This run uses the IHP SG13G2 PDK with a modified .lib file. The gates' delay, capacitance and power values were changed, so the results differ from those of the original IHP SG13G2. The other PDK files (.lef, .gds, wire RC) are unchanged.

<file path="src/rtl/switch_debouncer.sv">
// -----------------------------------------------------------------------------
// switch_debouncer
//
// Synchronises and debounces the board slide switches. It presents a clean,
// zero-extended 24-bit display word for the seven-segment DisplayController.
// It also emits a one-cycle strobe whenever the debounced value changes, so
// downstream logic can latch switch events without polling.
//
// Parameters:
//   WIDTH          number of switch inputs debounced (1..24)
//   STABLE_CYCLES  consecutive cycles a synchronised input must differ from
//                  its accepted value before it is accepted (>= 2)
//
// Ports:
//   clk           system clock
//   rst           synchronous, active-high reset
//   sw_raw        asynchronous switch inputs
//   sw_stable     debounced switch value
//   sw_changed    one-cycle pulse in the cycle sw_stable takes a new value
//   display_data  display word: zero-extended sw_stable
//
// Optional feature, enabled by defining SWITCH_DEBOUNCE_CHANGE_COUNT_EN:
//   An 8-bit wrapping count of sw_changed pulses is placed in
//   display_data[23:16], and display_data[15:0] carries sw_stable.
//   WIDTH must then be 16 or less.
// -----------------------------------------------------------------------------
module switch_debouncer #(
  parameter int WIDTH         = 5,
  parameter int STABLE_CYCLES = 500000
) (
  input  logic             clk,
  input  logic             rst,
  input  logic [WIDTH-1:0] sw_raw,
  output logic [WIDTH-1:0] sw_stable,
  output logic             sw_changed,
  output logic [23:0]      display_data
);

  // The counter only ever holds 0..STABLE_CYCLES-1, so clog2 bits suffice.
  localparam int            CW = (STABLE_CYCLES > 1) ? $clog2(STABLE_CYCLES) : 1;
  localparam logic [CW-1:0] TC = CW'(STABLE_CYCLES - 1);

  logic [WIDTH-1:0] sync1;
  logic [WIDTH-1:0] sync2;
  logic [WIDTH-1:0] stable_nxt;
  logic [CW-1:0]    cnt     [WIDTH];
  logic [CW-1:0]    cnt_nxt [WIDTH];

  // Per-bit debounce decision. Any sample matching the accepted level
  // restarts the count. The terminal compare fires before the counter can
  // wrap, and it also clears the counter for the next change.
  always_comb begin
    stable_nxt = sw_stable;
    for (int i = 0; i < WIDTH; i++) begin
      cnt_nxt[i] = '0;
      if (sync2[i] != sw_stable[i]) begin
        if (cnt[i] == TC) begin
          stable_nxt[i] = sync2[i];
        end else begin
          cnt_nxt[i] = cnt[i] + CW'(1);
        end
      end
    end
  end

  always_ff @(posedge clk) begin
    if (rst) begin
      sync1      <= '0;
      sync2      <= '0;
      sw_stable  <= '0;
      sw_changed <= 1'b0;
      for (int i = 0; i < WIDTH; i++) begin
        cnt[i] <= '0;
      end
    end else begin
      sync1      <= sw_raw;
      sync2      <= sync1;
      sw_stable  <= stable_nxt;
      // The strobe is registered on the same edge as the new value, so it
      // is high exactly in the cycle where sw_stable first shows the change.
      sw_changed <= (stable_nxt != sw_stable);
      for (int i = 0; i < WIDTH; i++) begin
        cnt[i] <= cnt_nxt[i];
      end
    end
  end

`ifdef SWITCH_DEBOUNCE_CHANGE_COUNT_EN
  logic [7:0] change_count;

  always_ff @(posedge clk) begin
    if (rst) begin
      change_count <= 8'h00;
    end else if (sw_changed) begin
      change_count <= change_count + 8'h01;
    end
  end

  assign display_data = {change_count, 16'(sw_stable)};
`else
  assign display_data = 24'(sw_stable);
`endif

endmodule

</file>
<file path="config.mk">
export PLATFORM = ihp-sg13g2
export DESIGN_NAME = switch_debouncer
export DESIGN_NICKNAME = d
export VERILOG_FILES = /design/src/rtl/switch_debouncer.sv
export SDC_FILE = /design/constraint.sdc
export NUM_CORES = 1
export LEC_CHECK = 0
export BUFFER_PORTS_ARGS = -buffer_cell sg13g2_buf_2
export CAP_MARGIN = 25
export CORE_AREA = 20 20 151 154
export CTS_BUF_LIST = sg13g2_buf_4 sg13g2_buf_8 sg13g2_buf_16
export CTS_CLUSTER_SIZE = 5
export DETAILED_ROUTE_END_ITERATION = 16
export DIE_AREA = 0 0 171 174
export HOLD_SLACK_MARGIN = 0.02
export LIB_FILES = /design/modified/sg13g2_stdcell_typ_1p20V_25C.lib
export PLACE_DENSITY = 0.81
export SYNTH_ARGS = -nofsm -noshare
export SYNTH_HDL_FRONTEND = slang
export SYNTH_SLANG_ARGS = --single-unit
</file>
<file path="constraint.sdc">
create_clock -name clk -period 3.7 [get_ports clk]
set_input_delay 0.555 -clock clk [delete_from_list [all_inputs] [get_ports clk]]
set_output_delay 0.555 -clock clk [all_outputs]
set_load 0.02 [all_outputs]
</file>
<file path="ihp-sg13g2_excerpts/config.mk">
# From ihp-sg13g2/config.mk (excerpt)
# A value set with ?= is a default, which the design's own settings replace.
export DONT_USE_CELLS += \
sg13g2_lgcp_1 \
sg13g2_sighold \
sg13g2_slgcp_1 \
sg13g2_dfrbp_2
export MIN_ROUTING_LAYER    ?= Metal2
export MAX_ROUTING_LAYER    ?= Metal5
</file>
<file path="ihp-sg13g2_excerpts/tech.lef">
# From ihp-sg13g2/lef/sg13g2_tech.lef (excerpt)
LAYER Metal2
  TYPE ROUTING ;
  DIRECTION VERTICAL ;
  PITCH 0.48 ;
  WIDTH 0.20 ;
END Metal2
LAYER Metal3
  TYPE ROUTING ;
  DIRECTION HORIZONTAL ;
  PITCH 0.42 ;
  WIDTH 0.20 ;
END Metal3
LAYER Metal4
  TYPE ROUTING ;
  DIRECTION VERTICAL ;
  PITCH 0.48 ;
  WIDTH 0.20 ;
END Metal4
LAYER Metal5
  TYPE ROUTING ;
  DIRECTION HORIZONTAL ;
  PITCH 0.42 ;
  WIDTH 0.20 ;
END Metal5
# From ihp-sg13g2/lef/sg13g2_stdcell.lef (excerpt)
SITE CoreSite
  CLASS CORE ;
  SIZE 0.48 BY 3.78 ;
END CoreSite
</file>
<file path="ihp-sg13g2_excerpts/setRC.tcl">
# From ihp-sg13g2/setRC.tcl (excerpt)
# Resistance in kohm and capacitance in pF, per um of wire. Final timing uses extracted values instead.
set_layer_rc -layer Metal2 -resistance 2.53519E-03 -capacitance 1.69121E-04
set_layer_rc -layer Metal3 -resistance 1.54329E-03 -capacitance 1.82832E-04
set_layer_rc -layer Metal4 -resistance 6.31424E-04 -capacitance 1.66454E-04
set_layer_rc -layer Metal5 -resistance 6.84051E-04 -capacitance 8.57431E-05
set_wire_rc -signal -resistance 2.07259E-03 -capacitance 1.73072E-04
set_wire_rc -clock -resistance 2.48603E-03 -capacitance 1.44812E-04
</file>
<file path="ihp-sg13g2_excerpts/modified/cells.lib">
/* modified .lib (not the original values) */
/* Excerpt of the modified library that the flow read. It holds, for a selection of cell families,
   the type with the most instances after synthesis of run 1. It also covers part of the worst setup
   path after synthesis of run 1. Some of that path's arcs have their delay table, with only the
   index points near the path's slews and loads. Of an arc's conditions, only those that set its
   delay on the path are kept. The other tables are samples, cut to their first index points. Other
   cells, attributes and tables are omitted. */
/* /design/modified/sg13g2_stdcell_typ_1p20V_25C.lib (modified) */
library (sg13g2_stdcell_typ_1p20V_25C) {
  delay_model : table_lookup;
  capacitive_load_unit (1,pf);
  leakage_power_unit : "1pW";
  time_unit : "1ns";
  voltage_unit : "1V";
  input_threshold_pct_fall : 50;
  input_threshold_pct_rise : 50;
  nom_voltage : 1.2;
  output_threshold_pct_fall : 50;
  output_threshold_pct_rise : 50;
  slew_lower_threshold_pct_fall : 20;
  slew_lower_threshold_pct_rise : 20;
  slew_upper_threshold_pct_fall : 80;
  slew_upper_threshold_pct_rise : 80;
  power_lut_template (POWER_7x7ds1) {
    variable_1 : input_transition_time;
    variable_2 : total_output_net_capacitance;
  }
  lu_table_template (TIMING_DELAY_7x7ds1) {
    variable_1 : input_net_transition;
    variable_2 : total_output_net_capacitance;
  }
  power_lut_template (passive_POWER_7x1ds1) {
    variable_1 : input_transition_time;
  }
  cell (sg13g2_a21oi_1) {
    area : 9.072;
    cell_leakage_power : 104.174;
    pin (Y) {
      direction : "output";
      function : "!((A1*A2)+B1)";
      timing () {
        related_pin : "A1";
        timing_sense : negative_unate;
        timing_type : combinational;
        cell_rise (TIMING_DELAY_7x7ds1) {
          index_1 ("0.0186, 0.0966, 0.174");
          index_2 ("0.001, 0.0234, 0.039");
          values ( \
            "0.0403428, 0.153685, 0.231113", \
            "0.0624771, 0.181599, 0.259392", \
            "0.0745935, 0.205069, 0.283852" \
          );
        }
      }
    }
    pin (A1) {
      direction : "input";
      capacitance : 0.00328517;
    }
    pin (A2) {
      direction : "input";
      capacitance : 0.00332394;
    }
    pin (B1) {
      direction : "input";
      capacitance : 0.00313734;
    }
  }
  cell (sg13g2_and2_1) {
    area : 9.072;
    cell_leakage_power : 103.208;
    pin (X) {
      direction : "output";
      function : "(A*B)";
    }
    pin (A) {
      direction : "input";
      capacitance : 0.00320363;
    }
    pin (B) {
      direction : "input";
      capacitance : 0.00319551;
    }
  }
  cell (sg13g2_and4_2) {
    area : 16.3296;
    pin (X) {
      direction : "output";
      function : "(A*B*C*D)";
      timing () {
        related_pin : "B";
        timing_sense : positive_unate;
        timing_type : combinational;
        cell_rise (TIMING_DELAY_7x7ds1) {
          index_1 ("0.0186, 0.0966");
          index_2 ("0.001, 0.0468, 0.078");
          values ( \
            "0.202602, 0.331968, 0.393458", \
            "0.242808, 0.372089, 0.434156" \
          );
        }
      }
    }
    pin (A) {
      direction : "input";
      capacitance : 0.00299082;
    }
    pin (B) {
      direction : "input";
      capacitance : 0.00314065;
    }
    pin (C) {
      direction : "input";
      capacitance : 0.00313789;
    }
    pin (D) {
      direction : "input";
      capacitance : 0.00314635;
    }
  }
  cell (sg13g2_buf_1) {
    area : 7.2576;
    cell_leakage_power : 91.5631;
    pin (X) {
      direction : "output";
      function : "A";
    }
    pin (A) {
      direction : "input";
      capacitance : 0.00251236;
    }
  }
  cell (sg13g2_buf_4) {
    area : 14.5152;
    pin (X) {
      direction : "output";
      function : "A";
      timing () {
        related_pin : "A";
        timing_sense : positive_unate;
        timing_type : combinational;
        cell_fall (TIMING_DELAY_7x7ds1) {
          index_1 ("0.0186, 0.0966");
          index_2 ("0.001, 0.0936");
          values ( \
            "0.0649424, 0.131712", \
            "0.103839, 0.171657" \
          );
        }
      }
    }
    pin (A) {
      direction : "input";
      capacitance : 0.00410939;
    }
  }
  cell (sg13g2_dfrbpq_1) {
    area : 48.9888;
    cell_leakage_power : 479.885;
    pin (Q) {
      direction : "output";
      function : "IQ";
      timing () {
        related_pin : "CLK";
        timing_sense : non_unate;
        timing_type : rising_edge;
        cell_rise (TIMING_DELAY_7x7ds1) {
          index_1 ("0.0186, 0.0966");
          index_2 ("0.001, 0.0234");
          values ( \
            "0.156312, 0.221556", \
            "0.193883, 0.259702" \
          );
        }
      }
    }
    pin (CLK) {
      direction : "input";
      capacitance : 0.00274198;
      internal_power () {
        rise_power (passive_POWER_7x1ds1) {
          index_1 ("0.0186, 0.0966");
          values ( \
            "0.0134771, 0.0130058" \
          );
        }
      }
    }
    pin (D) {
      direction : "input";
      capacitance : 0.00140542;
    }
    pin (RESET_B) {
      direction : "input";
      capacitance : 0.00503579;
    }
    ff (IQ,IQN) {
      clear : "RESET_B'";
      clocked_on : "CLK";
      next_state : "D";
    }
  }
  cell (sg13g2_inv_1) {
    area : 5.4432;
    cell_leakage_power : 63.0032;
    pin (Y) {
      direction : "output";
      function : "!(A)";
      timing () {
        related_pin : "A";
        timing_sense : negative_unate;
        timing_type : combinational;
        cell_rise (TIMING_DELAY_7x7ds1) {
          index_1 ("0.0186, 0.0966, 0.174");
          index_2 ("0.001, 0.0234, 0.039");
          values ( \
            "0.0207703, 0.0857459, 0.129418", \
            "0.0402317, 0.128653, 0.174065", \
            "0.0499539, 0.16264, 0.213349" \
          );
        }
      }
    }
    pin (A) {
      direction : "input";
      capacitance : 0.00266673;
    }
  }
  cell (sg13g2_mux2_1) {
    area : 18.144;
    cell_leakage_power : 238.949;
    pin (X) {
      direction : "output";
      function : "(!S*A0)+(S*A1)";
      timing () {
        related_pin : "A0";
        timing_sense : positive_unate;
        timing_type : combinational;
        cell_rise (TIMING_DELAY_7x7ds1) {
          index_1 ("0.0186, 0.0966");
          index_2 ("0.001, 0.0234");
          values ( \
            "0.0676534, 0.128128", \
            "0.0980647, 0.158824" \
          );
        }
      }
    }
    pin (A0) {
      direction : "input";
      capacitance : 0.00364252;
    }
    pin (A1) {
      direction : "input";
      capacitance : 0.00377884;
    }
    pin (S) {
      direction : "input";
      capacitance : 0.00661591;
    }
  }
  cell (sg13g2_nand2_1) {
    area : 7.2576;
    cell_leakage_power : 54.4346;
    pin (Y) {
      direction : "output";
      function : "!(A*B)";
    }
    pin (A) {
      direction : "input";
      capacitance : 0.00294365;
    }
    pin (B) {
      direction : "input";
      capacitance : 0.00303768;
    }
  }
  cell (sg13g2_nand4_1) {
    area : 10.8864;
    pin (Y) {
      direction : "output";
      function : "!(A*B*C*D)";
      timing () {
        related_pin : "D";
        timing_sense : negative_unate;
        timing_type : combinational;
        cell_fall (TIMING_DELAY_7x7ds1) {
          index_1 ("0.0186, 0.0966, 0.174");
          index_2 ("0.001, 0.0234");
          values ( \
            "0.0804676, 0.253063", \
            "0.10553, 0.281285", \
            "0.122705, 0.304033" \
          );
        }
      }
    }
    pin (A) {
      direction : "input";
      capacitance : 0.00292845;
    }
    pin (B) {
      direction : "input";
      capacitance : 0.00307055;
    }
    pin (C) {
      direction : "input";
      capacitance : 0.00308965;
    }
    pin (D) {
      direction : "input";
      capacitance : 0.00305933;
    }
  }
  cell (sg13g2_nor2_1) {
    area : 7.2576;
    cell_leakage_power : 43.9495;
    pin (Y) {
      direction : "output";
      function : "!(A+B)";
      timing () {
        related_pin : "B";
        timing_sense : negative_unate;
        timing_type : combinational;
        cell_fall (TIMING_DELAY_7x7ds1) {
          index_1 ("0.0966, 0.174, 0.3294");
          index_2 ("0.001, 0.0234");
          values ( \
            "0.0574513, 0.159309", \
            "0.072543, 0.205029", \
            "0.091596, 0.273393" \
          );
        }
      }
      internal_power () {
        related_pin : "B";
        rise_power (POWER_7x7ds1) {
          index_1 ("0.0186, 0.0966, 0.174");
          index_2 ("0.001, 0.0234");
          values ( \
            "0.00234026, 0.00277798", \
            "0.00225287, 0.00251261", \
            "0.00241431, 0.00248944" \
          );
        }
      }
    }
    pin (A) {
      direction : "input";
      capacitance : 0.00301027;
    }
    pin (B) {
      direction : "input";
      capacitance : 0.00288987;
    }
  }
  cell (sg13g2_o21ai_1) {
    area : 9.072;
    cell_leakage_power : 116.509;
    pin (Y) {
      direction : "output";
      function : "!((A1+A2)*B1)";
      timing () {
        related_pin : "A1";
        timing_sense : negative_unate;
        timing_type : combinational;
        cell_rise (TIMING_DELAY_7x7ds1) {
          index_1 ("0.0186, 0.0966");
          index_2 ("0.001, 0.0234, 0.039");
          values ( \
            "0.0601573, 0.201264, 0.297886", \
            "0.0858135, 0.230429, 0.327305" \
          );
        }
      }
    }
    pin (A1) {
      direction : "input";
      capacitance : 0.00461902;
    }
    pin (A2) {
      direction : "input";
      capacitance : 0.00457662;
    }
    pin (B1) {
      direction : "input";
      capacitance : 0.00439719;
    }
  }
  cell (sg13g2_or3_1) {
    area : 12.7008;
    cell_leakage_power : 65.8384;
    pin (X) {
      direction : "output";
      function : "(A+B+C)";
      timing () {
        related_pin : "A";
        timing_sense : positive_unate;
        timing_type : combinational;
        cell_rise (TIMING_DELAY_7x7ds1) {
          index_1 ("0.0186, 0.0966");
          index_2 ("0.001, 0.0234, 0.039");
          values ( \
            "0.0684298, 0.140129, 0.186461", \
            "0.111769, 0.183886, 0.230176" \
          );
        }
      }
    }
    pin (A) {
      direction : "input";
      capacitance : 0.00363192;
    }
    pin (B) {
      direction : "input";
      capacitance : 0.00353868;
    }
    pin (C) {
      direction : "input";
      capacitance : 0.00336431;
    }
  }
  cell (sg13g2_tiehi) {
    area : 7.2576;
    cell_leakage_power : 38.9043;
    pin (L_HI) {
      direction : "output";
      function : "1";
    }
  }
  cell (sg13g2_xnor2_1) {
    area : 14.5152;
    cell_leakage_power : 120.756;
    pin (Y) {
      direction : "output";
      function : "!(A^B)";
      timing () {
        related_pin : "B";
        timing_sense : positive_unate;
        timing_type : combinational;
        when : "A";
        cell_rise (TIMING_DELAY_7x7ds1) {
          index_1 ("0.0966, 0.174, 0.3294, 0.6408");
          index_2 ("0.001, 0.0234");
          values ( \
            "0.12742, 0.214201", \
            "0.154532, 0.242448", \
            "0.192828, 0.283915", \
            "0.24616, 0.345756" \
          );
        }
      }
      internal_power () {
        related_pin : "B";
        rise_power (POWER_7x7ds1) {
          index_1 ("0.0186, 0.0966, 0.174");
          index_2 ("0.001, 0.0234");
          values ( \
            "0.00882967, 0.00879298", \
            "0.00845539, 0.00863038", \
            "0.00846159, 0.00864586" \
          );
        }
      }
    }
    pin (A) {
      direction : "input";
      capacitance : 0.00725211;
    }
    pin (B) {
      direction : "input";
      capacitance : 0.00656392;
    }
  }
}
</file>
(results with the modified .lib)
* Yosys cells after proc, flatten, opt, wreduce, memory -nomap -nowiden
Memories as Yosys holds them, arrays and structs flattened.
Cells that the tools add are included.
** Operators by class
- Equal/unequal tests :: 11
- Order comparisons :: 0
- Divide/modulo/power cells :: 0
- Add/sub/neg operators :: 5
- Reductions and logical operators :: 0
- Shift-type cells :: 0
- Multiply operators :: 0
- Mux-type cells :: 28
- Bitwise gates (word level) :: 5
** Operators with widths (number)
- 19-bit two-way mux :: 15
- 19-bit by 1-bit adder with 19-bit output, second input constant :: 5
- 19-bit equality test, second input constant :: 5
- 1-bit two-way mux :: 13
- 1-bit != test :: 5
- 5-bit != test :: 1
- 1-bit OR :: 5
** Storage, ports and cells
- Flip-flop bits (word level) :: 16
- Word-level logic and storage cells :: 54
- Memory bits (writable) :: 95
- Input bits :: 7
- Memories :: 1
- ROM bits :: 0
- Latch bits :: 0
** Memories
- cnt :: depth 5, width 19, rd ports 5, clocked after memory_dff 0, write ports 5, RTL line 46 : logic [CW-1:0] cnt [WIDTH];

* Logic depth before layout (Yosys ltp)
Gate-level depths: netlist of run 1.
An unclocked memory read counts as a cell.
- Word-level depth :: 5
- Depth in mapped cells :: 8

* Worst setup path before layout of run 1
OpenSTA, ideal clock, no wires.
- Path kind :: flip-flop to flip-flop
- Start :: memory cnt[0][76] (netlist name)
- End :: memory cnt[0][92] (netlist name)
- Cell stages (with the launch flop) :: 7
- Slack :: 2.366 ns
- Buffers on the path :: 1
- Arrival :: 1.209 ns
- Library setup time :: 0.125 ns
- Cells stage by stage :: dfrbpq_1 -> and4_2 -> nand4_1 -> buf_4 -> nor4_1 -> xnor2_1 -> nor2_1
** RTL lines (RTL line)
- start, declared :: 46

* Cells and area after synthesis of run 1, for the excerpt's cell types
** Cells by type
- dfrbpq_1 :: number 111, total area 5437.8 um^2
- nor2_1 :: number 103, total area 747.5 um^2
- xnor2_1 :: number 46, total area 667.7 um^2
- nand2_1 :: number 34, total area 246.8 um^2
- nand4_1 :: number 29, total area 315.7 um^2
- buf_1 :: number 29, total area 210.5 um^2
- inv_1 :: number 21, total area 114.3 um^2
- and2_1 :: number 15, total area 136.1 um^2
- a21oi_1 :: number 7, total area 63.5 um^2
- buf_4 :: number 6, total area 87.1 um^2
- mux2_1 :: number 2, total area 36.3 um^2
- or3_1 :: number 2, total area 25.4 um^2
- o21ai_1 :: number 2, total area 18.1 um^2
- and4_2 :: number 1, total area 16.3 um^2
- tiehi :: number 1, total area 7.3 um^2
- other types (20) :: number 156, total area 1874.2 um^2
- all cells :: number 565, total area 10004.6 um^2

* Worst setup path after synthesis of run 1, arc by arc
OpenSTA, ideal clock, no wires.
** Start of the path
- Path kind :: flip-flop to flip-flop
- Clock arrival at the launching flip-flop :: 0.0000 ns
** Arc by arc
- dfrbpq_1 :: timing arc CLK to Q, transitions rise to rise, slew at the input 0.0000 ns, output load 0.0191 pF, arc delay 0.2000 ns, arrival at the output 0.2000 ns
- and4_2 :: timing arc B to X, transitions rise to rise, slew at the input 0.0866 ns, output load 0.0162 pF, arc delay 0.2807 ns, arrival at the output 0.4807 ns
- nand4_1 :: timing arc D to Y, transitions rise to fall, slew at the input 0.0885 ns, output load 0.0039 pF, arc delay 0.1259 ns, arrival at the output 0.6066 ns
- buf_4 :: timing arc A to X, transitions fall to fall, slew at the input 0.0864 ns, output load 0.0240 pF, arc delay 0.1156 ns, arrival at the output 0.7222 ns
- nor4_1 :: timing arc B to Y, transitions fall to rise, slew at the input 0.0366 ns, output load 0.0066 pF, arc delay 0.2440 ns, arrival at the output 0.9661 ns
- xnor2_1 :: timing arc B to Y, transitions rise to rise, slew at the input 0.2431 ns, output load 0.0030 pF, arc delay 0.1794 ns, arrival at the output 1.1455 ns
- nor2_1 :: timing arc B to Y, transitions rise to fall, slew at the input 0.1162 ns, output load 0.0014 pF, arc delay 0.0633 ns, arrival at the output 1.2088 ns
** End of the path
- Arrival :: 1.2088 ns
- Required time :: 3.5748 ns
- Slack :: 2.3660 ns

(results with the modified .lib)
==> results of run 1 <==
[logic make-up after synthesis]
family	count (synthesis)	share of synthesized area [%]
muxes	2	0.3627
other	2	0.1451
xor gates and xnor gates	92	13.35
DFF	111	54.35
AOI/OAI and AO/OA	11	1.070
buffers and inverters	66	5.459
and+or+nand+nor	281	25.26
[through the flow]
step	hold slack, ns	utilization, %	instances	area, um^2
6_report	0.2252	68.47	695	11490
5_1_grt	0.1876	68.47	695	11490
4_1_cts	0.2064	68.47	695	11490
3_5_place_dp	0.2712	64.02	677	10740
3_3_place_gp	0.2709	64.02	677	10740
2_1_floorplan	0.2679	-	693	10930
[report_power, final]
group / switching, mW / total [mW] / internal [mW]
clock network: 0.334 / 1.28 / 0.950
logic: 0.0309 / 0.0393 / 0.00839
registers: 0.00300 / 1.99 / 1.98
[final cells by class]
cell class | count | area share [%]
sequential | 111 | 47.33
clock inverter | 1 | 0.04738
tie | 130 | 8.212
inverter | 21 | 0.9949
clock buffer | 17 | 6.443
timing repair buffer | 29 | 2.100
multi-input combinational | 386 | 34.87
[synth_stat cells, types with 2 or more instances]
cell type        number
sg13g2_nand2_1       34
sg13g2_dfrbpq_1     111
sg13g2_nand3_1       26
sg13g2_xor2_1        46
sg13g2_buf_2          7
sg13g2_nand4_1       29
sg13g2_buf_4          6
sg13g2_nor3_1         7
sg13g2_buf_8          3
sg13g2_nand3b_1       3
sg13g2_xnor2_1       46
sg13g2_or2_1          2
sg13g2_nor4_2         4
sg13g2_inv_1         21
sg13g2_nor4_1        16
sg13g2_nand2b_1       7
sg13g2_or3_1          2
sg13g2_o21ai_1        2
sg13g2_nor2_1       103
sg13g2_nor2b_1       16
sg13g2_mux2_1         2
sg13g2_and2_1        15
sg13g2_buf_1         29
sg13g2_and3_1         3
sg13g2_nor2_2         3
sg13g2_a21oi_1        7
sg13g2_and4_1         7
[registers in the layout, summed over array words and instances, names as in the netlist]
signal and count:
sync2 5, sync1 5, cnt 95, sw_changed 1
sw_stable 5
[worst max-delay path by stage]
stage / start / to / slack [ns] / cells past startpoint
6_report: cnt[0][19]$_SDFF_PP0_ / cnt[0][33]$_SDFF_PP0_ / 1.79 / 7
5_1_grt: cnt[0][19]$_SDFF_PP0_ / cnt[0][33]$_SDFF_PP0_ / 1.62 / 7
4_1_cts: cnt[0][19]$_SDFF_PP0_ / cnt[0][33]$_SDFF_PP0_ / 1.79 / 7
3_5_place_dp: cnt[0][19]$_SDFF_PP0_ / cnt[0][33]$_SDFF_PP0_ / 1.85 / 7
3_3_place_gp: rst / cnt[0][60]$_SDFF_PP0_ / 1.96 / 7
2_1_floorplan: cnt[0][76]$_SDFF_PP0_ / cnt[0][92]$_SDFF_PP0_ / 2.37 / 6
[per-layer routing]
metal | global-route usage [%] | wire length (um) | up-vias
Metal1 | - | - | 2058
Metal2 | 18.84 | 8744 | 1648
Metal3 | 9.369 | 5384 | 60
Metal4 | 0 | 280 | 2
Metal5 | 0 | 4 | -
==> out/qor.tcl, run 1 <==
set qor(portBuffers) 17
set qor(global_route_wire_length_before_repair_mm) 23.73
set qor(final_antenna_net_count) 0
set qor(final_setup_vio_count) 0
set qor(final.setup.tns_ns) 0
set qor(hp-class) {input pin to register}
set qor(reg2reg_setup_slack_ns) 1.79
set qor(netlist_instances) 565
set qor(critical_path.reg2reg.startpoint) {cnt[0][19]$_SDFF_PP0_}
set qor(clock_sinks) 111
set qor(cts_max_path_buffers) 2
set qor(outcome) {finished, violations left}
set qor(core_area_um2) 16780
set qor(syn_to_final_growth_pct) 14.84
set qor(netlist.area_leader.share_pct) 54.35
set qor(r2r-end) {cnt[0][33]$_SDFF_PP0_}
set qor(antenna_found_initial) 0
set qor(worst_slack_setup_final_ns) 1.791
set qor(fanout_violations) 1
set qor(cpLargestDelayFamily) {simple AND/OR/NAND/NOR gates}
set qor(postSynthRegisterBits) 111
set qor(dp_worst_setup_slack_ns) 1.849
set qor(cts.hold.buffers_added) 0
set qor(insertedDiodeCount) 0
set qor(worst_path_clk_slew_ns) 0.04
set qor(dieHeight_um) 174
set qor(post_cts_resized) 0
set qor(htreeDepth) 4
set qor(synth.yosys.warnings) 2
set qor(dr.pass1.iters) 4
set qor(crit_path_start_kind) {register}
set qor(synth.yosys.seq_area_share_pct) 54.35
set qor(hold-path-endpoint) {sync1[1]$_SDFF_PP0_}
set qor(synthDistinctLibCells) 35
set qor(global_route.usage.total_pct) 6.801
set qor(cts_tree) {done}
set qor(crit_path_max_fanout) 8
set qor(grt_pass1_vias) 3840
set qor(post-cts-setup-buffer-count) 0
set qor(synth.avg_cell_area_um2) 17.71
set qor(area_contributors_post_synth) {sg13g2_dfrbpq_1 (54%), sg13g2_nor2_1 (7.5%), sg13g2_xnor2_1 (6.7%)}
set qor(total_power_mw) 3.310
set qor(violations_in_the_final_reports) {max-fanout violations}
set qor(timing.final.hold_violations) 0
set qor(die_width_um) 171
set qor(power_per_cell_area_nw_per_um2) 288.1
set qor(grt_max_degree) 17
set qor(finalCritPeriodShare_pct) 51.60
set qor(drt-wirelength-per-cell_um) 20.74
set qor(timing.slew.headroom_pct) 82.69
set qor(critPathCaptureType) {register}
set qor(placementRows) 34
set qor(max-cap-violations) 0
set qor(design.die.area_um2) 29750
set qor(grt_setup_unrepaired) {no}
set qor(final_layout_size_suffix_gt1_share_pct) 6.331
set qor(critical_path.max_stage_delay_ns) 0.39
set qor(cell_type_contributing_the_most_total_cell_area_after_synthesis) {sg13g2_dfrbpq_1}
set qor(routed_wirelength_mm) 14.41
set qor(ctsRootBufferMaster) {sg13g2_buf_4}
set qor(layout.cells.most_common_list) {sg13g2_dfrbpq_1 (111), sg13g2_tiehi (111), sg13g2_nor2_1 (103)}
set qor(timing.critical_path.slowest_stage_cell) {sg13g2_nand4_1}
set qor(critical_path_buffer_and_inverter_count) 2
set qor(register_area_um2) 5438
set qor(tapCellCount) 0
set qor(clock_skew_ns) 0.005982
set qor(worst_skew_pair.late_latency_ns) 0.50
set qor(remaining_drc_errors) 0
set qor(synth_flop_cell) {sg13g2_dfrbpq_1}
set qor(worst_ir_drop_vdd_uv) 3080
set qor(floorplan.initialDensity_pct) 59.62
set qor(min-delay-start) {sw_raw[1]}
set qor(place_congestion) 0.4753
set qor(worst-endpoint-arrival_ns) 2.29
set qor(r2r.worst_path.cells) 7
set qor(first_drt_iteration_drcs) 152
set qor(grt_overflow_total) 0
set qor(power_leakage_nw) 279.5
set qor(multiInputGateArea_um2) 4006
set qor(ordered_cell_list_for_the_critical_path) {nand4_1 > nor2_2 > nand4_1 > nand2_1 > buf_1 > buf_1 > nor2_1}
set qor(place.detailed.hpwl_mm) 10.58
set qor(post_synth_instance_area_um2) 10000
set qor(via_per_inst) 5.422
set qor(io-pin-count) 37
set qor(tightest_slew_ns) 0.4339
set qor(overall_via_count_from_detail_route) 3768
set qor(fin_crit_ns) 1.909
set qor(timing_max_transition_violations_final) 0
set qor(type_of_the_setup_path_with_the_least_slack) {register to register}
set qor(numCtsBuffers) 17
set qor(critPathRequiredTime_ns) 4.08
set qor(fillCellCount) 747
set qor(num-nets-final) 703
set qor(worst_hold_path.num_cells) 2
set qor(max_freq_mhz) 523.8
Note: power is estimated with default switching activity, not from simulation.
==> run 2, diff against run 1 <==
- ABC_AREA: default -> 1
- CORE_AREA: 20 20 151 154 -> 20 20 156 159
- DIE_AREA: 0 0 171 174 -> 0 0 176 179
- PLACE_DENSITY: 0.81 -> 0.77
- clock period: 3.7 -> 1.7 ns (I/O delays scaled with it)
(results with the modified .lib)
==> out/qor.tcl, run 2 <==
set qor(grt_pass1_vias) 4147 ;# +8.0%
set qor(placementRows) 36 ;# +5.9%
set qor(violations_in_the_final_reports) {max-fanout violations}
set qor(overall_via_count_from_detail_route) 4349 ;# +15%
set qor(num-nets-final) 862 ;# +23%
set qor(netlist_instances) 655 ;# +16%
set qor(worst_path_most_repeated_cell) {sg13g2_buf_1}
set qor(layout.cells.most_common_list) {sg13g2_inv_1 (134), sg13g2_tiehi (111), sg13g2_dfrbpq_1 (107)}
set qor(cell_type_contributing_the_most_total_cell_area_after_synthesis) {sg13g2_dfrbpq_1}
set qor(netlist.area_leader.share_pct) 56.06 ;# +1.7 points
set qor(cpLargestDelayFamily) {buffers and inverters}
set qor(final_layout_size_suffix_gt1_share_pct) 8.197 ;# +1.9 points
set qor(total_power_mw) 7.228 ;# +120%
set qor(max_freq_mhz) 616.0 ;# +18%
set qor(critPathCaptureType) {register}
set qor(clock_skew_ns) 0.004305 ;# -0.001676 ns
set qor(syn_to_final_growth_pct) 22.47
set qor(clock_sinks) 111 ;# unchanged
set qor(crit_path_start_kind) {register}
set qor(whs_ns) 0.2545 ;# +0.02929 ns
set qor(tightest_slew_ns) 0.3855 ;# -0.04838 ns
set qor(core_area_um2) 18490 ;# +10%
set qor(seq_power_share_pct) 59.8 ;# -0.2 points
set qor(power_switching_share_pct) 11.14 ;# +0.030 points
set qor(multiInputGateArea_um2) 3228 ;# -19%
set qor(grt_overflow_total) 0 ;# unchanged
set qor(area_contributors_post_synth) {sg13g2_dfrbpq_1 (56%), sg13g2_inv_1 (7.6%), sg13g2_nor2_1 (6.1%)}
set qor(dp.cells) 789 ;# +17%
set qor(fin_crit_ns) 1.623 ;# -0.2859 ns
set qor(worst-endpoint-arrival_ns) 2.03 ;# -0.26 ns
set qor(crit_path_max_fanout) 3 ;# -5
set qor(remaining_drc_errors) 0 ;# unchanged
set qor(place_congestion) 0.5215 ;# +9.7%
set qor(drt-wirelength-per-cell_um) 16.74 ;# -19%
set qor(numCtsBuffers) 17 ;# unchanged
set qor(synth.yosys.warnings) 2 ;# unchanged
set qor(power.net_switching_mw) 0.8052 ;# +120%
set qor(final_setup_vio_count) 0 ;# unchanged
set qor(design.die.area_um2) 31500 ;# +5.9%
set qor(hp-class) {register to register}
set qor(dr.pass1.iters) 4 ;# unchanged
set qor(htreeDepth) 4 ;# unchanged
set qor(post_layout_nonfiller_instances) 854 ;# +23%
set qor(final_antenna_net_count) 0 ;# unchanged
set qor(power_leakage_nw) 339.5 ;# +21%
set qor(fanout_violations) 1 ;# unchanged
set qor(combPwrFrac_pct) 1.4 ;# +0.2 points
set qor(worst_ir_drop_vdd_uv) 16550 ;# +440%
set qor(io-pin-count) 37 ;# unchanged
set qor(critPathRequiredTime_ns) 2.10 ;# -1.98 ns
set qor(grt_max_degree) 17 ;# unchanged
set qor(critical_path_buffer_and_inverter_count) 15 ;# +13
set qor(global_route_wire_length_before_repair_mm) 22.71 ;# -4.3%
set qor(first_drt_iteration_drcs) 166 ;# +9.2%
set qor(floorplan.initialDensity_pct) 52.47 ;# -7.2 points
set qor(largest_register_ffs) 95 ;# unchanged
set qor(timing_max_transition_violations_final) 0 ;# unchanged
set qor(timing.critical_path.slowest_stage_cell) {sg13g2_dfrbpq_2}
set qor(critical_path.max_stage_delay_ns) 0.20 ;# -0.19 ns
set qor(register_with_the_most_flip_flops) {cnt}
set qor(ys_top_cells_by_count) {sg13g2_inv_1 (136), sg13g2_dfrbpq_1 (111), sg13g2_nor2_1 (82)}
set qor(dieHeight_um) 179 ;# +2.9%
set qor(postSynthRegisterBits) 111 ;# unchanged
set qor(worst_path_clk_slew_ns) 0.04 ;# about the same
set qor(post-synth-top-count-cell) {sg13g2_inv_1}
set qor(portBuffers) 17 ;# unchanged
set qor(p_int_mw) 6.422 ;# +120%
set qor(ordered_cell_list_for_the_critical_path) {nand3_1 > inv_1 > nand4_1 > buf_1 > buf_1 > buf_1 > buf_1 > buf_1 > buf_1 > buf_1 > buf_1 > buf_1 > buf_1 > buf_1 > buf_1 > buf_1 > nand3_1 > inv_1}
set qor(tapCellCount) 0 ;# unchanged
set qor(clock_power_share_pct) 38.8 ;# about the same
set qor(cts_tree) {done}
set qor(fillCellCount) 907 ;# +21%
set qor(outcome) {finished, violations left}
set qor(max-cap-violations) 0 ;# unchanged
set qor(timing.final.hold_violations) 0 ;# unchanged
set qor(ctsRootBufferMaster) {sg13g2_buf_4}
set qor(reg2reg_setup_slack_ns) 0.08 ;# -1.71 ns
set qor(worst_skew_pair.late_latency_ns) 0.52 ;# +0.02 ns
set qor(power_per_cell_area_nw_per_um2) 608.5 ;# +110%
set qor(timing.slew.headroom_pct) 84.62 ;# +1.9 points
set qor(type_of_the_setup_path_with_the_least_slack) {register to register}
set qor(grt_setup_unrepaired) {yes}
set qor(mostFrequentLayoutCell) {sg13g2_inv_1}
set qor(synth.yosys.seq_area_share_pct) 56.06 ;# +1.7 points
set qor(global_route.usage.total_pct) 6.143 ;# -0.66 points
set qor(cts_max_path_buffers) 2 ;# unchanged
set qor(antenna_found_initial) 0 ;# unchanged
set qor(place.detailed.hpwl_mm) 10.47 ;# -1.1%
set qor(routed_wirelength_mm) 14.30 ;# -0.82%
set qor(synth_flop_cell) {sg13g2_dfrbpq_1}
set qor(finalCritPeriodShare_pct) 95.49 ;# +44 points
set qor(via_per_inst) 5.093 ;# -6.1%
set qor(die_width_um) 176 ;# +2.9%
set qor(insertedDiodeCount) 0 ;# unchanged
set qor(synthDistinctLibCells) 21 ;# -40%
set qor(post_synth_instance_area_um2) 9700 ;# -3.0%
set qor(synth.avg_cell_area_um2) 14.81 ;# -16%
set qor(register_area_um2) 5445 ;# +0.13%
set qor(fin_util_pct) 64.26 ;# -4.2 points
-- run 2: cell types whose count changed after synthesis, sizes merged, moves of 11 or more --
cell	previous run	this run
o21ai	2	34
and2	15	2
nand2	35	77
buf	45	30
nor3	8	24
nand4	29	44
nor2	106	82
xor2	46	5
inv	21	146
xnor2	46	0
a21oi	7	18
nor4	20	8
-- run 2: cell type report --
type,count,share of cell area (%)
inverter,146,6.889
clock inverter,1,0.04582
tie,130,7.943
sequential,111,45.84
multi-input combinational,366,27.17
timing repair buffer,83,5.881
clock buffer,17,6.232
-- run 2: worst register-to-register path, stage by stage, from the launching register on --
cell	delay, ns
sg13g2_dfrbpq_2	0.20
sg13g2_nand3_1	0.10
sg13g2_inv_1	0.06
sg13g2_nand4_1	0.12
sg13g2_buf_1	0.11
sg13g2_buf_1	0.07
sg13g2_buf_1	0.07
sg13g2_buf_1	0.07
sg13g2_buf_1	0.08
sg13g2_buf_1	0.08
sg13g2_buf_1	0.07
sg13g2_buf_1	0.07
sg13g2_buf_1	0.07
sg13g2_buf_1	0.07
sg13g2_buf_1	0.07
sg13g2_buf_1	0.07
sg13g2_buf_1	0.07
sg13g2_nand3_1	0.05
sg13g2_inv_1	0.03
-- run 2: final timing paths --
check                                            from               endpoint  depth (start not counted)
worst min register to register    sync1[0]$_SDFF_PP0_    sync2[0]$_SDFF_PP0_                          2
worst max register to register  cnt[0][77]$_SDFF_PP0_  cnt[0][81]$_SDFF_PP0_                         18
worst max-delay path            cnt[0][77]$_SDFF_PP0_  cnt[0][81]$_SDFF_PP0_                         18
worst min-delay path              sync1[0]$_SDFF_PP0_    sync2[0]$_SDFF_PP0_                          2
-- run 2: metrics by stage --
stage | setup TNS, ns | cell area, um^2 | setup slack [ns]
after floorplan | 0 | 10630 | 0.2425
after global placement | 0 | 10710 | 0.1631
after detailed placement | 0 | 10710 | 0.08665
after CTS | 0 | 11550 | 0.07259
after global routing | -0.2553 | 11880 | -0.1070
final | 0 | 11880 | 0.07669
-- run 2: repair_timing --
| action | 4_1_cts | 5_1_grt |
|---|---|---|
| hold endpoints to repair | 8 | 0 |
| setup buffers | 0 | 41 |
| resized for setup | 0 | 11 |
| hold buffers | 6 | 0 |
| endpoints found under the setup margin | 0 | 23 |
-- run 2: per-layer routing --
layer / vias to the layer above / wire, um / GRT usage [%]
Metal3: 64 / 5648 / 8.912
Metal1: 2407 / - / -
Metal5: - / 0 / 0
Metal4: 0 / 350 / 0.04420
Metal2: 1878 / 8298 / 16.63
-- run 2: power by group through the flow --
stage | logic (mW) | registers [mW] | clock network, mW
after CTS | 0.0950 | 4.32 | 2.85
final | 0.101 | 4.32 | 2.81
after global placement | 0.0811 | 4.37 | 0
after global routing | 0.116 | 4.32 | 2.95
after floorplan | 0.0779 | 4.37 | 0
after detailed placement | 0.0833 | 4.37 | 0
-- run 2: kinds of logic after synthesis --
| logic type | share of synthesized area, % |
|---|---|
| xor gates and xnor gates | 0.7482 |
| other | 0.1496 |
| AOI/OAI and AO/OA | 5.013 |
| and+or+nand+nor | 27.40 |
| DFF | 56.06 |
| buffers and inverters | 10.62 |
==> run 3, diff against run 2 <==
- CORE_AREA: 20 20 156 159 -> 20 20 161 164
- DIE_AREA: 0 0 176 179 -> 0 0 181 184
- PLACE_DENSITY: 0.77 -> 0.69
(results with the modified .lib)
==> out/qor.tcl, run 3 (same netlist as run 2, synthesis figures left out) <==
set qor(outcome) {finished, violations left}
set qor(violations_in_the_final_reports) {max-fanout violations, negative setup slack}
set qor(cts_max_path_buffers) 2 ;# unchanged
set qor(overall_via_count_from_detail_route) 4300 ;# -1.1%
set qor(cts.hold.buffers_added) 0 ;# -6
set qor(cts_tree) {done}
set qor(drt-wirelength-per-cell_um) 16.61 ;# -0.78%
set qor(core_area_um2) 19670 ;# +6.4%
set qor(fillCellCount) 1040 ;# +15%
set qor(ordered_cell_list_for_the_critical_path) {nand3_1 > inv_1 > nand4_1 > inv_1 > nand4_1 > nor2b_2 > nand4_1 > nor2b_2 > nand4_1 > nand2_1 > a21oi_1}
set qor(design.die.area_um2) 33300 ;# +5.7%
set qor(global_route_wire_length_before_repair_mm) 22.67 ;# -0.16%
set qor(clock_sinks) 111 ;# unchanged
set qor(fin_crit_ns) 1.739 ;# +0.1160 ns
set qor(syn_to_final_growth_pct) 22.52 ;# about the same
set qor(timing.critical_path.slowest_stage_cell) {sg13g2_nand4_1}
set qor(insertedDiodeCount) 0 ;# unchanged
set qor(timing_max_transition_violations_final) 0 ;# unchanged
set qor(hp-class) {input pin to register}
set qor(portBuffers) 17 ;# unchanged
set qor(grt_overflow_total) 0 ;# unchanged
set qor(largest_register_ffs) 95 ;# unchanged
set qor(cpLargestDelayFamily) {simple AND/OR/NAND/NOR gates}
set qor(type_of_the_setup_path_with_the_least_slack) {register to register}
set qor(max-cap-violations) 0 ;# unchanged
set qor(power_per_cell_area_nw_per_um2) 602.1 ;# -1.1%
set qor(global_route.usage.metal4_pct) 0 ;# -0.044 points
set qor(critical_path_buffer_and_inverter_count) 2 ;# -13
set qor(global_route.usage.total_pct) 5.711 ;# -0.43 points
set qor(grt.busiest_layer) {Metal2}
set qor(gr-usage-metal2_pct) 15.35 ;# -1.3 points
set qor(mostFrequentLayoutCell) {sg13g2_inv_1}
set qor(dr.pass1.iters) 4 ;# unchanged
set qor(register_area_um2) 5454 ;# +0.17%
set qor(fanout_violations) 1 ;# unchanged
set qor(worst_hold_path.num_cells) 2 ;# unchanged
set qor(timing.final.hold_violations) 0 ;# unchanged
set qor(finalCritPeriodShare_pct) 102.3 ;# +6.8 points
set qor(layout.cells.most_common_list) {sg13g2_inv_1 (134), sg13g2_tiehi (111), sg13g2_dfrbpq_1 (102)}
set qor(crit_path_max_fanout) 4 ;# +1
set qor(critPathCaptureType) {register}
set qor(worst_ir_drop_vdd_uv) 8861 ;# -46%
set qor(power_leakage_nw) 383.0 ;# +13%
set qor(grt_setup_unrepaired) {yes}
set qor(register_with_the_most_flip_flops) {cnt}
set qor(fin_util_pct) 60.42 ;# -3.8 points
set qor(worst_skew_pair.late_latency_ns) 0.33 ;# -0.19 ns
set qor(num-nets-final) 860 ;# -0.23%
set qor(grt_pass1_vias) 4064 ;# -2.0%
set qor(tightest_slew_ns) 0.4155 ;# +0.02993 ns
set qor(worst_path_clk_slew_ns) 0.03 ;# about the same
set qor(die_width_um) 181 ;# +2.8%
set qor(max_freq_mhz) 574.9 ;# -6.7%
set qor(dieHeight_um) 184 ;# +2.8%
set qor(critical_path.max_stage_delay_ns) 0.21 ;# about the same
set qor(remaining_drc_errors) 0 ;# unchanged
set qor(clock_skew_ns) 0.004079 ;# -0.0002261 ns
set qor(floorplan.initialDensity_pct) 49.31 ;# -3.2 points
set qor(total_power_mw) 7.155 ;# -1.0%
set qor(first_drt_iteration_drcs) 200 ;# +20%
set qor(post_dp_cell_area_um2) 10690 ;# -0.10%
set qor(crit_path_start_kind) {register}
set qor(numCtsBuffers) 17 ;# unchanged
set qor(worst-endpoint-arrival_ns) 1.95 ;# -0.08 ns
set qor(critPathRequiredTime_ns) 1.91 ;# -0.19 ns
set qor(via_per_inst) 5.047 ;# -0.89%
set qor(final_layout_size_suffix_gt1_share_pct) 10.45 ;# +2.2 points
set qor(routed_wirelength_mm) 14.15 ;# -1.0%
set qor(multiInputGateArea_um2) 3277 ;# +1.5%
set qor(grt.metal3_usage_pct) 8.375 ;# -0.54 points
set qor(antenna_found_initial) 0 ;# unchanged
set qor(cp_num_cells) 11 ;# -7
set qor(final_antenna_net_count) 0 ;# unchanged
set qor(ctsRootBufferMaster) {sg13g2_buf_8}
set qor(r2r.worst_path.cells) 11 ;# -7
set qor(timing.slew.headroom_pct) 83.43 ;# -1.2 points
set qor(worst_slack_setup_final_ns) -0.03932 ;# -0.1160 ns
set qor(dp.cells) 786 ;# -0.38%
set qor(tapCellCount) 0 ;# unchanged
set qor(htreeDepth) 4 ;# unchanged
set qor(io-pin-count) 37 ;# unchanged
set qor(placementRows) 37 ;# +2.8%
set qor(place_congestion) 0.5172 ;# -0.82%
set qor(grt_max_degree) 17 ;# unchanged
set qor(final_setup_vio_count) 5 ;# +5
set qor(place.detailed.hpwl_mm) 10.36 ;# -1.0%
set qor(worst_path_most_repeated_cell) {sg13g2_nand4_1}
set qor(post_layout_nonfiller_instances) 852 ;# -0.23%
set qor(design_area_um2) 11880 ;# about the same
==> run 3: per-stage QoR <==
stage / worst slack (ns) / TNS [ns] / hold slack, ns
2_1_floorplan: 0.2425 / 0 / 0.2396
3_3_place_gp: 0.1142 / 0 / 0.2446
3_5_place_dp: 0.03944 / 0 / 0.2425
4_1_cts: 0.01022 / 0 / 0.05797
5_1_grt: -0.1871 / -1.641 / 0.06313
6_report: -0.03932 / -0.1216 / 0.07475
==> run 3: layout make-up <==
class	instances	share of cell area, %
multi-input cells	366	27.57
inverters	146	6.916
repair buffers	81	5.328
clock inverters	1	0.04580
tie cells	130	7.939
flip-flops and latches	111	45.89
clock buffers	17	6.305
==> run 3: repair_timing <==
item | 4_1_cts | 5_1_grt
setup buffers | 0 | 48
gates resized for setup | 0 | 28
endpoints found under the setup margin | 0 | 32
==> run 3: where the power goes <==
group          total, mW  switching, mW  internal, mW
registers           4.33        0.00434          4.33
logic             0.0909         0.0727        0.0182
clock network       2.73          0.720          2.01
==> run 3: worst paths after layout <==
kind                         startpoint                       to  slack (ns)
setup / recovery  cnt[0][19]$_SDFF_PP0_    cnt[0][37]$_SDFF_PP0_       -0.04
hold / removal                      rst  sw_stable[4]$_SDFF_PP0_        0.07
setup reg to reg  cnt[0][19]$_SDFF_PP0_    cnt[0][37]$_SDFF_PP0_       -0.04
hold reg to reg     sync1[0]$_SDFF_PP0_      sync2[0]$_SDFF_PP0_        0.25
==> run 3: per-layer routing <==
metal	wire length (um)	part of all wire (%)
Metal3	5607	40
Metal5	0	0
Metal2	8172	58
Metal4	372	2.6
